$ cat src/rtl/dmem_access_unit_if.sv
// ---------------------------------------------------------------------------
// dmem_access_unit_if
// Bus-side signal bundle between the M-stage data-memory access unit and the
// data-memory slave.
//   o_busReq    request, held high for the whole outstanding access
//   o_busWe     1 = write, 0 = read
//   o_busAddr   word-aligned byte address
//   o_busBe     byte lane enables
//   o_busWdata  lane-replicated store data
//   i_busAck    slave completion (only meaningful while o_busReq=1)
//   i_busRdata  read word, sampled on the ack cycle
// Modports: master = access unit side, slave = memory side.
// ---------------------------------------------------------------------------
interface dmem_access_unit_if;
  logic        o_busReq;
  logic        o_busWe;
  logic [31:0] o_busAddr;
  logic [3:0]  o_busBe;
  logic [31:0] o_busWdata;
  logic        i_busAck;
  logic [31:0] i_busRdata;

  modport master (
    output o_busReq, o_busWe, o_busAddr, o_busBe, o_busWdata,
    input  i_busAck, i_busRdata
  );

  modport slave (
    input  o_busReq, o_busWe, o_busAddr, o_busBe, o_busWdata,
    output i_busAck, i_busRdata
  );
endinterface

$ cat src/rtl/dmem_access_unit.sv
// ---------------------------------------------------------------------------
// dmem_access_unit
// M-stage data-memory access unit. Turns a load/store request from the
// pipeline into a registered bus transaction, stalls the pipeline while the
// access is outstanding, and returns load data right-aligned to bit 0.
// Ports:
//   clk, reset        clock, synchronous active-high reset
//   i_memRead         load request
//   i_memWrite        store request (wins if both are set)
//   i_memSize         00 byte, 01 half, 10/11 word
//   i_addr            byte address
//   i_writeData       store data, LSB-aligned
//   o_stall           freezes the upstream pipeline
//   o_readData        load data shifted to bit 0, upper bits zero
//   o_misaligned      one-cycle flag: access rejected as misaligned
//   o_busErr          one-cycle flag: access aborted on timeout
//   bus               master side of the memory bus
// Parameter:
//   TIMEOUT           REQ cycles without ack before abort (2..255)
// ---------------------------------------------------------------------------
module dmem_access_unit #(
  parameter int TIMEOUT = 16
) (
  input  logic                       clk,
  input  logic                       reset,
  input  logic                       i_memRead,
  input  logic                       i_memWrite,
  input  logic [1:0]                 i_memSize,
  input  logic [31:0]                i_addr,
  input  logic [31:0]                i_writeData,
  output logic                       o_stall,
  output logic [31:0]                o_readData,
  output logic                       o_misaligned,
  output logic                       o_busErr,
  dmem_access_unit_if.master         bus
);

  typedef enum logic [1:0] {
    IDLE = 2'd0,
    REQ  = 2'd1,
    DONE = 2'd2
  } state_t;

  localparam logic [7:0] CNT_LAST = 8'(TIMEOUT - 1);

  state_t      state_q, state_d;
  logic [7:0]  cnt_q, cnt_d;
  logic        req_q, req_d;
  logic        we_q, we_d;
  logic [31:0] addr_q, addr_d;
  logic [3:0]  be_q, be_d;
  logic [31:0] wdata_q, wdata_d;
  logic [1:0]  size_q, size_d;
  logic [1:0]  off_q, off_d;
  logic        err_q, err_d;
  logic [31:0] rdata_q, rdata_d;

  logic        access;
  logic        misal;
  logic [3:0]  be_calc;
  logic [31:0] wdata_calc;
  logic [31:0] rd_shifted;
  logic [31:0] rd_aligned;
  logic        stall_c;
  logic        misal_c;
  logic        err_c;

  // Request decode, valid only while IDLE.
  always_comb begin
    access     = i_memRead | i_memWrite;
    misal      = 1'b0;
    be_calc    = 4'b1111;
    wdata_calc = i_writeData;
    case (i_memSize)
      2'b00: begin
        be_calc    = 4'b0001 << i_addr[1:0];
        wdata_calc = {4{i_writeData[7:0]}};
      end
      2'b01: begin
        misal      = i_addr[0];
        be_calc    = 4'b0011 << {i_addr[1], 1'b0};
        wdata_calc = {2{i_writeData[15:0]}};
      end
      default: begin
        misal      = (i_addr[1:0] != 2'b00);
        be_calc    = 4'b1111;
        wdata_calc = i_writeData;
      end
    endcase
  end

  // Load data alignment uses the offset/size latched at issue, since the
  // pipeline inputs are not guaranteed stable once the bus cycle is running.
  always_comb begin
    rd_shifted = bus.i_busRdata >> {off_q, 3'b000};
    case (size_q)
      2'b00:   rd_aligned = {24'd0, rd_shifted[7:0]};
      2'b01:   rd_aligned = {16'd0, rd_shifted[15:0]};
      default: rd_aligned = rd_shifted;
    endcase
  end

  // Next-state and output logic.
  always_comb begin
    state_d = state_q;
    cnt_d   = cnt_q;
    req_d   = 1'b0;
    we_d    = we_q;
    addr_d  = addr_q;
    be_d    = be_q;
    wdata_d = wdata_q;
    size_d  = size_q;
    off_d   = off_q;
    err_d   = err_q;
    rdata_d = rdata_q;
    stall_c = 1'b0;
    misal_c = 1'b0;
    err_c   = 1'b0;

    case (state_q)
      IDLE: begin
        if (access) begin
          if (misal) begin
            misal_c = 1'b1;
          end else begin
            stall_c = 1'b1;
            state_d = REQ;
            cnt_d   = 8'd0;
            req_d   = 1'b1;
            we_d    = i_memWrite;
            addr_d  = {i_addr[31:2], 2'b00};
            be_d    = be_calc;
            wdata_d = wdata_calc;
            size_d  = i_memSize;
            off_d   = i_addr[1:0];
            err_d   = 1'b0;
          end
        end
      end
      REQ: begin
        stall_c = 1'b1;
        if (bus.i_busAck) begin
          rdata_d = rd_aligned;
          state_d = DONE;
        end else if (cnt_q == CNT_LAST) begin
          // Timeout: the slave never answered, so return zero data.
          rdata_d = 32'd0;
          err_d   = 1'b1;
          state_d = DONE;
        end else begin
          cnt_d = cnt_q + 8'd1;
          req_d = 1'b1;
        end
      end
      DONE: begin
        err_c   = err_q;
        state_d = IDLE;
      end
      default: begin
        state_d = IDLE;
      end
    endcase
  end

  always_ff @(posedge clk) begin
    if (reset) begin
      state_q <= IDLE;
      cnt_q   <= 8'd0;
      req_q   <= 1'b0;
      we_q    <= 1'b0;
      addr_q  <= 32'd0;
      be_q    <= 4'd0;
      wdata_q <= 32'd0;
      size_q  <= 2'd0;
      off_q   <= 2'd0;
      err_q   <= 1'b0;
      rdata_q <= 32'd0;
    end else begin
      state_q <= state_d;
      cnt_q   <= cnt_d;
      req_q   <= req_d;
      we_q    <= we_d;
      addr_q  <= addr_d;
      be_q    <= be_d;
      wdata_q <= wdata_d;
      size_q  <= size_d;
      off_q   <= off_d;
      err_q   <= err_d;
      rdata_q <= rdata_d;
    end
  end

  // Combinational flags are forced low during reset so the pipeline never
  // sees a stall or exception while the unit is being cleared.
  assign o_stall      = stall_c & ~reset;
  assign o_misaligned = misal_c & ~reset;
  assign o_busErr     = err_c & ~reset;
  assign o_readData   = rdata_q;

  assign bus.o_busReq   = req_q;
  assign bus.o_busWe    = we_q;
  assign bus.o_busAddr  = addr_q;
  assign bus.o_busBe    = be_q;
  assign bus.o_busWdata = wdata_q;

endmodule

$ cat src/flat_wrapper.sv
// flat-port wrapper written by rule: the top's interface ports become plain ports
module dmem_access_unit_flat 
#(
  parameter int TIMEOUT = 16
)
  (clk, reset, i_memRead, i_memWrite, i_memSize, i_addr, i_writeData, o_stall, o_readData, o_misaligned, o_busErr, bus_o_busReq, bus_o_busWe, bus_o_busAddr, bus_o_busBe, bus_o_busWdata, bus_i_busAck, bus_i_busRdata);
  dmem_access_unit_if bus_i ();
  input  logic clk;
  input  logic reset;
  input  logic i_memRead;
  input  logic i_memWrite;
  input  logic [1:0] i_memSize;
  input  logic [31:0] i_addr;
  input  logic [31:0] i_writeData;
  output logic o_stall;
  output logic [31:0] o_readData;
  output logic o_misaligned;
  output logic o_busErr;
  output wire logic [$bits(bus_i.o_busReq)-1:0] bus_o_busReq;
  output wire logic [$bits(bus_i.o_busWe)-1:0] bus_o_busWe;
  output wire logic [$bits(bus_i.o_busAddr)-1:0] bus_o_busAddr;
  output wire logic [$bits(bus_i.o_busBe)-1:0] bus_o_busBe;
  output wire logic [$bits(bus_i.o_busWdata)-1:0] bus_o_busWdata;
  input wire logic [$bits(bus_i.i_busAck)-1:0] bus_i_busAck;
  input wire logic [$bits(bus_i.i_busRdata)-1:0] bus_i_busRdata;
  assign bus_o_busReq = bus_i.o_busReq;
  assign bus_o_busWe = bus_i.o_busWe;
  assign bus_o_busAddr = bus_i.o_busAddr;
  assign bus_o_busBe = bus_i.o_busBe;
  assign bus_o_busWdata = bus_i.o_busWdata;
  assign bus_i.i_busAck = bus_i_busAck;
  assign bus_i.i_busRdata = bus_i_busRdata;
  dmem_access_unit #(.TIMEOUT(TIMEOUT)) u_core (.clk(clk), .reset(reset), .i_memRead(i_memRead), .i_memWrite(i_memWrite), .i_memSize(i_memSize), .i_addr(i_addr), .i_writeData(i_writeData), .o_stall(o_stall), .o_readData(o_readData), .o_misaligned(o_misaligned), .o_busErr(o_busErr), .bus(bus_i));
endmodule
$ cat config.mk
export PLATFORM = asap7
export DESIGN_NAME = dmem_access_unit_flat
export DESIGN_NICKNAME = d
export VERILOG_FILES = /design/src/rtl/dmem_access_unit_if.sv /design/src/rtl/dmem_access_unit.sv /design/src/flat_wrapper.sv
export SDC_FILE = /design/constraint.sdc
export NUM_CORES = 1
export LEC_CHECK = 0
export ABC_AREA = 1
export BUFFER_PORTS_ARGS = -buffer_cell BUFx2_ASAP7_75t_R
export CAP_MARGIN = 30
export CORE_MARGIN = 0.5
export CORE_UTILIZATION = 49
export CORNER = TC
export DETAILED_ROUTE_END_ITERATION = 8
export HOLD_SLACK_MARGIN = 3.0
export PLACE_DENSITY_LB_ADDON = 0.08
export SKIP_LAST_GASP = 1
export SLEW_MARGIN = 20
export SYNTH_ARGS = -nofsm -noshare
export SYNTH_HDL_FRONTEND = slang
export SYNTH_SLANG_ARGS = --single-unit
$ cat constraint.sdc
# times in ps, capacitances in fF
create_clock -name clk -period 367 [get_ports clk]
set_clock_uncertainty 20 [all_clocks]
set_input_delay 73.4 -clock clk [delete_from_list [all_inputs] [get_ports clk]]
set_output_delay 73.4 -clock clk [all_outputs]
set_load 0.5 [all_outputs]
; Word level (Yosys, flattened, before mapping)
; Cells that the tools add are included.
[op_classes]
add_sub_neg = 1
n_bitwise = 6
eq_ne = 11
n_reduce_logical = 11
n_mux = 31
n_shift = 3
[ops]
columns = cell, n
row1 = $pmux 32 s2, 2
row2 = $mux 32, 2
row3 = $mux 8, 4
row4 = $shr 32x5->32, 1
row5 = $pmux 8 s2, 1
row6 = $mux 1, 12
row7 = $reduce_and 5->1, 2
row8 = $add 8x1->8 const B, 1
row9 = $eq 8x4->1 const B, 1
row10 = $mux 2, 4
row11 = $pmux 1 s2, 4
row12 = $pmux 4 s2, 1
row13 = $eq 2x1->1 const B, 3
row14 = $logic_not 2->1, 3
row15 = $ne 2x2->1 const B, 3
row16 = $reduce_and 3->1, 2
row17 = $reduce_bool 2->1, 3
row18 = $ne 2x1->1 const B, 2
row19 = $pmux 2 s2, 1
row20 = $shl 1x2->4 const A, 1
row21 = $shl 2x2->4 const A, 1
row22 = $and 1x1->1, 3
row23 = $ne 3x2->1 const B, 1
row24 = $eq 2x2->1 const B, 1
row25 = other kinds (3), 4
[word_totals]
elab_cells = 74
output_inout_bits = 105
ff_bits = 115
input_bits = 103

; Depth between registers and ports, before layout
; Gate-level depths: netlist of run 1.
[depth]
word_depth = 6
depth_mapped = 8
ltp_nobuf = 7

; Worst setup path after synthesis of run 1
; Ideal clock, no wire load.
[synth_timing]
kind = input port to output port
startpoint = in i_memSize[1]
endpoint = out o_stall
required_ps = 273.6
cell_stages = 7
n_path_buf = 2
slack_ps = 28.4
arrival_time_ps = 245.2
cell_sequence = BUFx6f INVx4 OA21x2 OAI21x1 INVx2 BUFx2 OA21x2
[synth_via]
elab_chain_len = 6
word_cells_on_any_way = 7
cone_classes = 1 x eq/ne / 4 x mux / 1 x bitwise / 1 x reduce/logical
[synth_lines]
columns = item, line_no
row1 = from (decl), flat_wrapper.sv:12  ; input logic [1:0] i_memSize;
row2 = $eq 2x1->1 or $logic_not 2->1 (tied branches), dmem_access_unit.sv:74  ; case (i_memSize)
row3 = $pmux 1 s2 *, dmem_access_unit.sv:74
row4 = $mux 1 *, dmem_access_unit.sv:123  ; if (misal) begin
row5 = $mux 1 *, dmem_access_unit.sv:122  ; if (access) begin
row6 = $pmux 1 s2 *, dmem_access_unit.sv:120  ; case (state_q)
row7 = $and 1x1->1 *, dmem_access_unit.sv:195  ; assign o_stall = stall_c & ~reset;
row8 = to (decl), flat_wrapper.sv:15  ; output logic o_stall;
; Mark *: on every way between the ends. The rest lies on a longest branch, timed or not.

; Worst setup path after layout of run 1
[layout_timing]
startpoint = reg u_core.state_q[1]
endpoint = out o_stall
[layout_via]
elab_chain_len = 3
word_cells_on_any_way = 4
cone_classes = 1 x eq/ne / 1 x mux / 1 x bitwise / 1 x reduce/logical
[layout_lines]
columns = item, line_no
row1 = from (decl), dmem_access_unit.sv:46  ; state_t state_q, state_d;
row2 = from (signal assigned), dmem_access_unit.sv:179  ; state_q <= state_d;
row3 = $eq 2x1->1 or $logic_not 2->1 (tied branches), dmem_access_unit.sv:120
row4 = $pmux 1 s2 *, dmem_access_unit.sv:120
row5 = $and 1x1->1 *, dmem_access_unit.sv:195
; Marks and branches as above.

==> results_dict.tcl, run 1 <==
set metrics [dict create \
    crit_type "reg2out" \
    yosysWarnings 1 \
    cp-end-kind "output port" \
    grt_usage_pct 10.8 \
    grt_pass1_vias 7031 \
    worstPathCellList "NAND2x1, NOR2x1, OAI21x1, INVx2, OA21x2, BUFx2" \
    synth.distinct_cells 31 \
    cts_tree "done" \
    clk_pin_slew_worst_paths_ps 16 \
    hold_violations 0 \
    powerDensity_nw_per_um2 9770 \
    area_growth_pct 25.1 \
    required_ps 274 \
    syn_area_sq_um 94.0 \
    ys_seq_elements 115 \
    ys_seq_area_share_pct 35.7 \
    dr_wl_m3_microns 923 \
    wl_mm 1.92 \
    final_layout_size_suffix_gt1_share_pct 36.6 \
    avgSynthCellArea_sq_um 0.122 \
    setup_tns_ps 0 \
    slew_violations 0 \
    outcome "finished, final reports clean" \
    syn_inst 774 \
    drtIter0Drc 131 \
    die_h_microns 14.9 \
    synthArstFlopShare_pct 0 \
    core-area_sq_um 190 \
    ant_nets 0 \
    crit_fanout 4 \
    ir_drop_mv 3.65 \
    start_util_pct 49.6 \
    cts_buffers 17 \
    critPathTopFamily "flip-flops" \
    yosysMostFrequentCell "INVx1" \
    drc 0 \
    place_area_sq_um 108 \
    synth.top_cells.by_count "INVx1 (134), AOI21x1 (127), DFFHQNx1 (115)" \
    grt.overflow.total 0 \
    viasPerCell 6.37 \
    cts_resized 0 \
    wl_m4_microns 174 \
    port_buffers 205 \
    layout_worst_path_cycle_share_pct 95.2 \
    grt_max_degree 121 \
    fin_crit_ps 349 \
    worst-slew-pin-transition_ps 174 \
    synth_top_area_share_pct 35.7 \
    yosys.area.top_type "DFFHQNx1" \
    diodes 0 \
    design_area_sq_um 118 \
    maxCapViolCount 0 \
    io_pins 208 \
    crit_path_start_kind "register" \
    gp_congestion 0.553 \
    drt_first_pass_iters 4 \
    rows 51 \
    hp-class "in2reg" \
    clk_latency_ps 81 \
    cts_root_buffer "BUFx4" \
    path_buf_inv 2 \
    wl_per_cell_microns 1.72 \
    setup_viol 0 \
    final_nets 1107 \
    clockBufferDepth 2 \
    max_freq_mhz 2860 \
    die_area_sq_um 221 \
    critical-path-max-stage-delay_ps 64 \
    slew_headroom_pct 45.7 \
    rsz0062_at_grt "no" \
    die_w_microns 14.9 \
    htreeDepth 4 \
    synthTopCellsByArea "DFFHQNx1 (36%), AOI21x1 (16%), OAI21x1 (10%)" \
    ys.flop_type "DFFHQNx1" \
    cpMaxStageDelayCell "DFFHQNx1" \
    vias 7133 \
    worstPathArrival_ps 256 \
    hpwl_mm 1.43 \
    wl_m2_microns 760 \
    numClockSinks 115 \
    p_leak_nw 102 \
    grt_pass1_wl_mm 3.16 \
]
final cells by class:
class | instances | area [sq um]
fill | 1052 | 72.0
multi-input combinational | 464 | 48.4
sequential | 115 | 33.5
timing repair buffer | 266 | 20.2
inverter | 138 | 6.14
clock buffer | 22 | 5.00
tap | 102 | 2.97
clock inverter | 10 | 1.37
tie | 2 | 0.0875
routing by layer:
metal,track usage [%],part of all wire (%),up-vias
M1,-,-,2933
M3,20.9,48,387
M4,4.06,9.0,125
M2,24.9,40,3688
M6,0,0,0
M7,0,0,-
M5,3.25,3.4,0
report_power, final:
group	switching, mW	total [mW]	internal, mW	leakage, nW
Sequential	0.0172	0.429	0.412	25.7
Combinational	0.133	0.239	0.106	67.7
Clock	0.179	0.481	0.303	8.76
worst min-delay path: cells and delay by family:
kind / cells / cell delay, ps
buffers and inverters: 1 / 20
AO/OA/AOI/OAI: 2 / 30
per-stage QoR:
step                      util, %  hold WS, ps  power [mW]  std cells  setup WS (ps)
after global routing         62.0         4.27        1.18       1119           5.05
after global placement       56.9         32.7       0.668       1041           12.7
after floorplan                 -         31.3       0.619        775           28.4
after CTS                    62.0         4.51        1.15       1118           3.56
after detailed placement     56.9         33.0       0.671       1041           10.7
final                        62.0         7.90        1.15       1119           17.6
cells in the final DEF, fill, tap and decap left out, types with 2 or more instances in the layout:
| cell | instances |
|---|---|
| NAND2x2 | 2 |
| BUFx6f | 3 |
| DFFHQNx1 | 115 |
| AND2x2 | 23 |
| AO21x1 | 56 |
| NAND2x1 | 63 |
| BUFx24 | 4 |
| INVx5 | 4 |
| OA22x2 | 4 |
| AND3x1 | 7 |
| AO22x1 | 7 |
| OA21x2 | 34 |
| BUFx3 | 13 |
| BUFx10 | 17 |
| AOI21x1 | 127 |
| INVx2 | 4 |
| NOR2x2 | 3 |
| NOR2x1 | 48 |
| INVx1 | 133 |
| OAI21x1 | 81 |
| BUFx2 | 249 |
| INVx3 | 4 |
| TIELOx1 | 2 |
registers in the layout (all words and copies together) (netlist names):
name and count:
u_core.err_q 1, u_core.o_readData 32, u_core.cnt_q 8, u_core.bus.o_busWe 1
u_core.bus.o_busReq 1, u_core.off_q 2, u_core.bus.o_busBe 4, u_core.bus.o_busWdata 32
u_core.state_q 2, u_core.size_q 2, u_core.bus.o_busAddr 30
repair_timing:
| item | CTS | global route |
|---|---|---|
| setup buffers | 0 | 1 |
| endpoints found under the setup margin | 0 | 1 |
| hold buffers | 45 | 0 |
| endpoints found under the hold margin | 45 | 0 |
path summary, 6_finish.rpt:
path / slack (ps) / depth (start not counted) / endpoint / start
setup / recovery: 18 / 6 / o_stall / u_core.state_q[1]
hold / removal: 8 / 3 / u_core.bus.o_busWdata[12] / i_memSize[0]
setup reg to reg: 38 / 9 / u_core.cnt_q[1] / u_core.state_q[1]
hold reg to reg: 33 / 1 / u_core.bus.o_busAddr[24] / u_core.bus.o_busAddr[24]
cell families (layout without fill, tap and decap cells):
| kind of cell | after synthesis | after routing | share of synthesized area, % |
|---|---|---|---|
| AO/OA/AOI/OAI | 311 | 311 | 36.6 |
| XOR/XNOR | 1 | 1 | 0.171 |
| buffers and inverters | 194 | 436 | 12.9 |
| flip-flops | 115 | 115 | 35.7 |
| other | 1 | 2 | 0.0465 |
| AND/OR/NAND/NOR | 152 | 152 | 14.6 |
Note: power is estimated with default switching activity, not from simulation.
==> run 2, diff against run 1 <==
CELL_PAD_IN_SITES_DETAIL_PLACEMENT = 1   (was default)
CELL_PAD_IN_SITES_GLOBAL_PLACEMENT = 1   (was default)
CORE_ASPECT_RATIO = 1.75   (was default)
CORE_UTILIZATION = 41   (was 49)
==> run 2 against run 1 <==
Effect of this change:
- via count is 1.9% higher
- critical path depth did not move
- total power increased by 3.2%
- wire length rose by 22%
- critical path type unchanged
==> results_dict.tcl, run 2 (synthesized netlist as in run 1, its figures left out) <==
set metrics [dict create \
    seq_power_share_pct 36.2 \
    layout_worst_path_cycle_share_pct 95.4 \
    crit_fanout 4 \
    area_growth_pct 26.9 \
    crit_path_start_kind "register" \
    fin_crit_ps 350 \
    max_freq_mhz 2860 \
    die_w_microns 12.4 \
    cts_tree "done" \
    rows 74 \
    final_nets 1112 \
    dr_wl_m3_mm 1.32 \
    grt_usage_pct 11.2 \
    wl_m2_microns 755 \
    clockBufferDepth 2 \
    drtIter0Drc 57 \
    ant_nets 0 \
    wl_per_cell_microns 2.00 \
    viasPerCell 6.22 \
    hold_violations 0 \
    holdWs_ps 8.02 \
    p_leak_nw 103 \
    vias 7267 \
    rsz0062_at_grt "no" \
    io_pins 208 \
    power.switching_uw 314 \
    post-place-ws_ps 41.8 \
    die_h_microns 21.0 \
    grt_pass1_vias 7583 \
    maxCapViolCount 0 \
    slew_violations 0 \
    setup_tns_ps 0 \
    wl_m4_microns 190 \
    comb_power_share_pct 20.8 \
    crit_type "reg2out" \
    gp_congestion 0.554 \
    core-area_sq_um 228 \
    diodes 0 \
    powerDensity_nw_per_um2 9940 \
    final_cell_mix "BUFx2 (254), INVx1 (133), AOI21x1 (127)" \
    ir_drop_mv 3.05 \
    numClockSinks 115 \
    fillCellCount 1665 \
    wl_mm 2.34 \
    multi_input_area_sq_um 48.4 \
    cts_buffers 17 \
    outcome "finished, final reports clean" \
    worst_slack_ps 17.0 \
    ff_latch_area_sq_um 33.5 \
    die_area_sq_um 262 \
    clk_latency_ps 83 \
    clock_power_share_pct 43.0 \
    worstPathArrival_ps 257 \
    slew_headroom_pct 46.1 \
    worst-slew-pin-transition_ps 173 \
    port_buffers 205 \
    setup_viol 0 \
    drc 0 \
    clk_pin_slew_worst_paths_ps 14 \
    hpwl_mm 1.74 \
    drt_first_pass_iters 3 \
    cts_root_buffer "BUFx4" \
    start_util_pct 41.3 \
    p_int_uw 872 \
    final_common_cell "BUFx2" \
    grt_pass1_wl_mm 3.64 \
    grt.overflow.total 0 \
    cp-end-kind "output port" \
    hp-class "in2reg" \
    switching_share_pct 26.5 \
    required_ps 274 \
    final_util_pct 52.4 \
    grt_max_degree 70 \
    final_layout_size_suffix_gt1_share_pct 36.8 \
    htreeDepth 4 \
]
## run 2: path summary, 6_finish.rpt
path / from / depth (start not counted) / slack, ps / endpoint
hold reg to reg: u_core.bus.o_busAddr[23] / 1 / 33 / u_core.bus.o_busAddr[23]
setup / recovery: u_core.state_q[1] / 6 / 17 / o_stall
setup reg to reg: u_core.cnt_q[0] / 6 / 64 / u_core.o_readData[18]
hold / removal: i_writeData[13] / 4 / 8 / u_core.bus.o_busWdata[13]
## run 2: power groups by stage
stage	sequential, mW	combinational, mW	clock [mW]
2_1_floorplan	0.438	0.181	0
3_3_place_gp	0.440	0.235	0
3_5_place_dp	0.440	0.237	0
4_1_cts	0.430	0.246	0.516
5_1_grt	0.431	0.259	0.530
6_report	0.430	0.246	0.510
## run 2: worst max-delay path: stages, from the launching register on
cell and delay [ps]:
DFFHQNx1 63, NAND2x1 23, NOR2x1 18, OAI21x1 14, INVx2 11, OA21x2 23
BUFx2 19
## run 2: cell type report
| cell class | count | share of cell area [%] |
|---|---|---|
| clock buffers | 29 | 5.17 |
| clock inverters | 2 | 0.122 |
| inverters | 138 | 5.14 |
| multi-input cells | 464 | 40.5 |
| flip-flops and latches | 115 | 28.1 |
| well taps | 148 | 3.62 |
| tie cells | 2 | 0.0733 |
| repair buffers | 271 | 17.3 |
## run 2: repair_timing
action | in CTS | in global routing
hold buffers | 45 | 3
setup buffers | 0 | 1
gates resized for setup | 0 | 0
hold endpoints to repair | 45 | 2
setup endpoints to repair | 0 | 1
## run 2: per-stage QoR
step / instances / power [mW] / instance area, sq um
finish: 1169 / 1.19 / 119
global route: 1169 / 1.22 / 119
detailed placement: 1089 / 0.678 / 109
global placement: 1089 / 0.674 / 109
floorplan: 775 / 0.619 / 94.1
CTS: 1165 / 1.19 / 119
## run 2: routing by layer
metal	global-route usage (%)	up-vias	part of all wire, %
M1	-	2942	-
M2	20.2	3854	32
M3	26.3	354	56
M4	4.29	115	8.1
M5	3.25	2	3.4
M6	0	0	0
M7	0	-	0
==> run 3, diff against run 2 <==
CORE_UTILIZATION = 35   (was 41)
CTS_BUF_LIST = BUFx16f_ASAP7_75t_R   (was default)
clock period = 323 ps   (was 367 ps; I/O delays follow)
==> run 3 against run 2 <==
Effect of this change:
- total power up 15%
- sequential share of layout area grew 0.45 points
- flip-flop and latch count unchanged
- utilization decreased by 8.3 points
- critical endpoint unchanged
- largest power group unchanged
- largest cell class unchanged
==> results_dict.tcl, run 3 (synthesized netlist as in run 1, its figures left out) <==
set metrics [dict create \
    dr_wl_m3_mm 1.23 \
    die_h_microns 22.7 \
    vias 6868 \
    clockBufferDepth 2 \
    area_growth_pct 24.9 \
    multi_input_area_sq_um 48.4 \
    htreeDepth 4 \
    powerDensity_nw_per_um2 11600 \
    placed_cells_incl_taps 1109 \
    final_common_cell "BUFx2" \
    crit_type "reg2out" \
    worst_slack_ps 11.4 \
    worstPathCellList "NAND2x1, NOR2x1, OAI21x1, INVx2, OA21x2, BUFx3" \
    crit_fanout 3 \
    grt_max_degree 70 \
    grt_pass1_vias 7099 \
    clk_latency_ps 61 \
    rsz0062_at_grt "yes" \
    fillCellCount 1814 \
    p_total_mw 1.36 \
    start_util_pct 35.4 \
    port_buffers 205 \
    core-area_sq_um 266 \
    drt_first_pass_iters 3 \
    final_nets 1074 \
    maxCapViolCount 0 \
    viasPerCell 6.01 \
    wl_m2_microns 807 \
    slew_violations 0 \
    hp-class "in2reg" \
    hold_depth 3 \
    cts_buffers 17 \
    worst-slew-pin-transition_ps 170 \
    fin_crit_ps 312 \
    clk_pin_slew_worst_paths_ps 11 \
    cpMaxStageDelayCell "DFFHQNx1" \
    crit_path_start_kind "register" \
    required_ps 238 \
    final_cell_mix "BUFx2 (203), INVx1 (135), AOI21x1 (127)" \
    wl_mm 2.31 \
    worstPathArrival_ps 227 \
    die_w_microns 13.4 \
    io_pins 208 \
    layout_worst_path_cycle_share_pct 96.5 \
    setup_tns_ps 0 \
    cts-hold-fix-buffers 0 \
    critical-path-max-stage-delay_ps 60 \
    post-place-ws_ps 20.1 \
    final_layout_size_suffix_gt1_share_pct 34.2 \
    die_area_sq_um 304 \
    wl_per_cell_microns 2.02 \
    instances_no_fill 1143 \
    hpwl_mm 1.79 \
    slew_headroom_pct 46.8 \
    max_freq_mhz 3210 \
    r2r_cells 6 \
    cts_tree "done" \
    grt_pass1_wl_mm 3.61 \
    setup_viol 0 \
    hold_violations 0 \
    outcome "finished, final reports clean" \
    wl_m4_microns 200 \
    drc 0 \
    gp_congestion 0.582 \
    ff_latch_area_sq_um 33.5 \
    p_leak_nw 102 \
    grt_usage_pct 9.67 \
    rows 80 \
    final_util_pct 44.2 \
    cp-end-kind "output port" \
    ir_drop_mv 4.32 \
    grt.overflow.total 0 \
    ant_nets 0 \
    numClockSinks 115 \
    cts_root_buffer "BUFx16f" \
    drtIter0Drc 91 \
    diodes 0 \
]
[run 3: through the flow]
step	instance area [sq um]	hold slack, ps
2_1_floorplan	94.1	31.3
3_3_place_gp	111	32.7
3_5_place_dp	111	33.1
4_1_cts	117	3.21
5_1_grt	117	4.57
6_report	117	6.38
[run 3: report_power, final]
group / internal (mW) / leakage, nW / switching [mW]
Combinational: 0.118 / 66.6 / 0.154
Clock: 0.391 / 10.0 / 0.212
Sequential: 0.471 / 25.7 / 0.0193
[run 3: area by class of cell]
| type | count | share of cell area [%] |
|---|---|---|
| multi-input combinational | 464 | 41.2 |
| sequential | 115 | 28.5 |
| timing repair buffer | 233 | 15.4 |
| inverter | 138 | 5.23 |
| clock buffer | 18 | 4.91 |
| tap | 160 | 3.97 |
| clock inverter | 13 | 0.720 |
| tie | 2 | 0.0745 |
[run 3: worst paths after layout]
path / endpoint / slack [ps] / startpoint
max reg2reg: u_core.o_readData[14] / 34 / u_core.cnt_q[0]
min reg2reg: u_core.bus.o_busAddr[6] / 33 / u_core.bus.o_busAddr[6]
min: u_core.bus.o_busAddr[2] / 6 / i_addr[2]
max: o_stall / 11 / u_core.state_q[1]
[run 3: per-layer routing]
layer | part of all wire, % | track usage (%)
M6 | 0 | 0
M5 | 3.2 | 2.94
M4 | 8.7 | 4.41
M7 | 0 | 0
M3 | 53 | 21.2
M2 | 35 | 18.3
[run 3: what timing repair did]
item,in CTS,in global routing
pin swaps,2,1
endpoints found under the setup margin,1,1
gates resized for setup,1,0
setup buffers,2,1
[run 3: critical path: cells and delay by family (launching register included)]
kind	cells	cell delay, ps
AOI/OAI and AO/OA	2	38
buffers and inverters	2	30
DFF	1	60
and+or+nand+nor	2	39
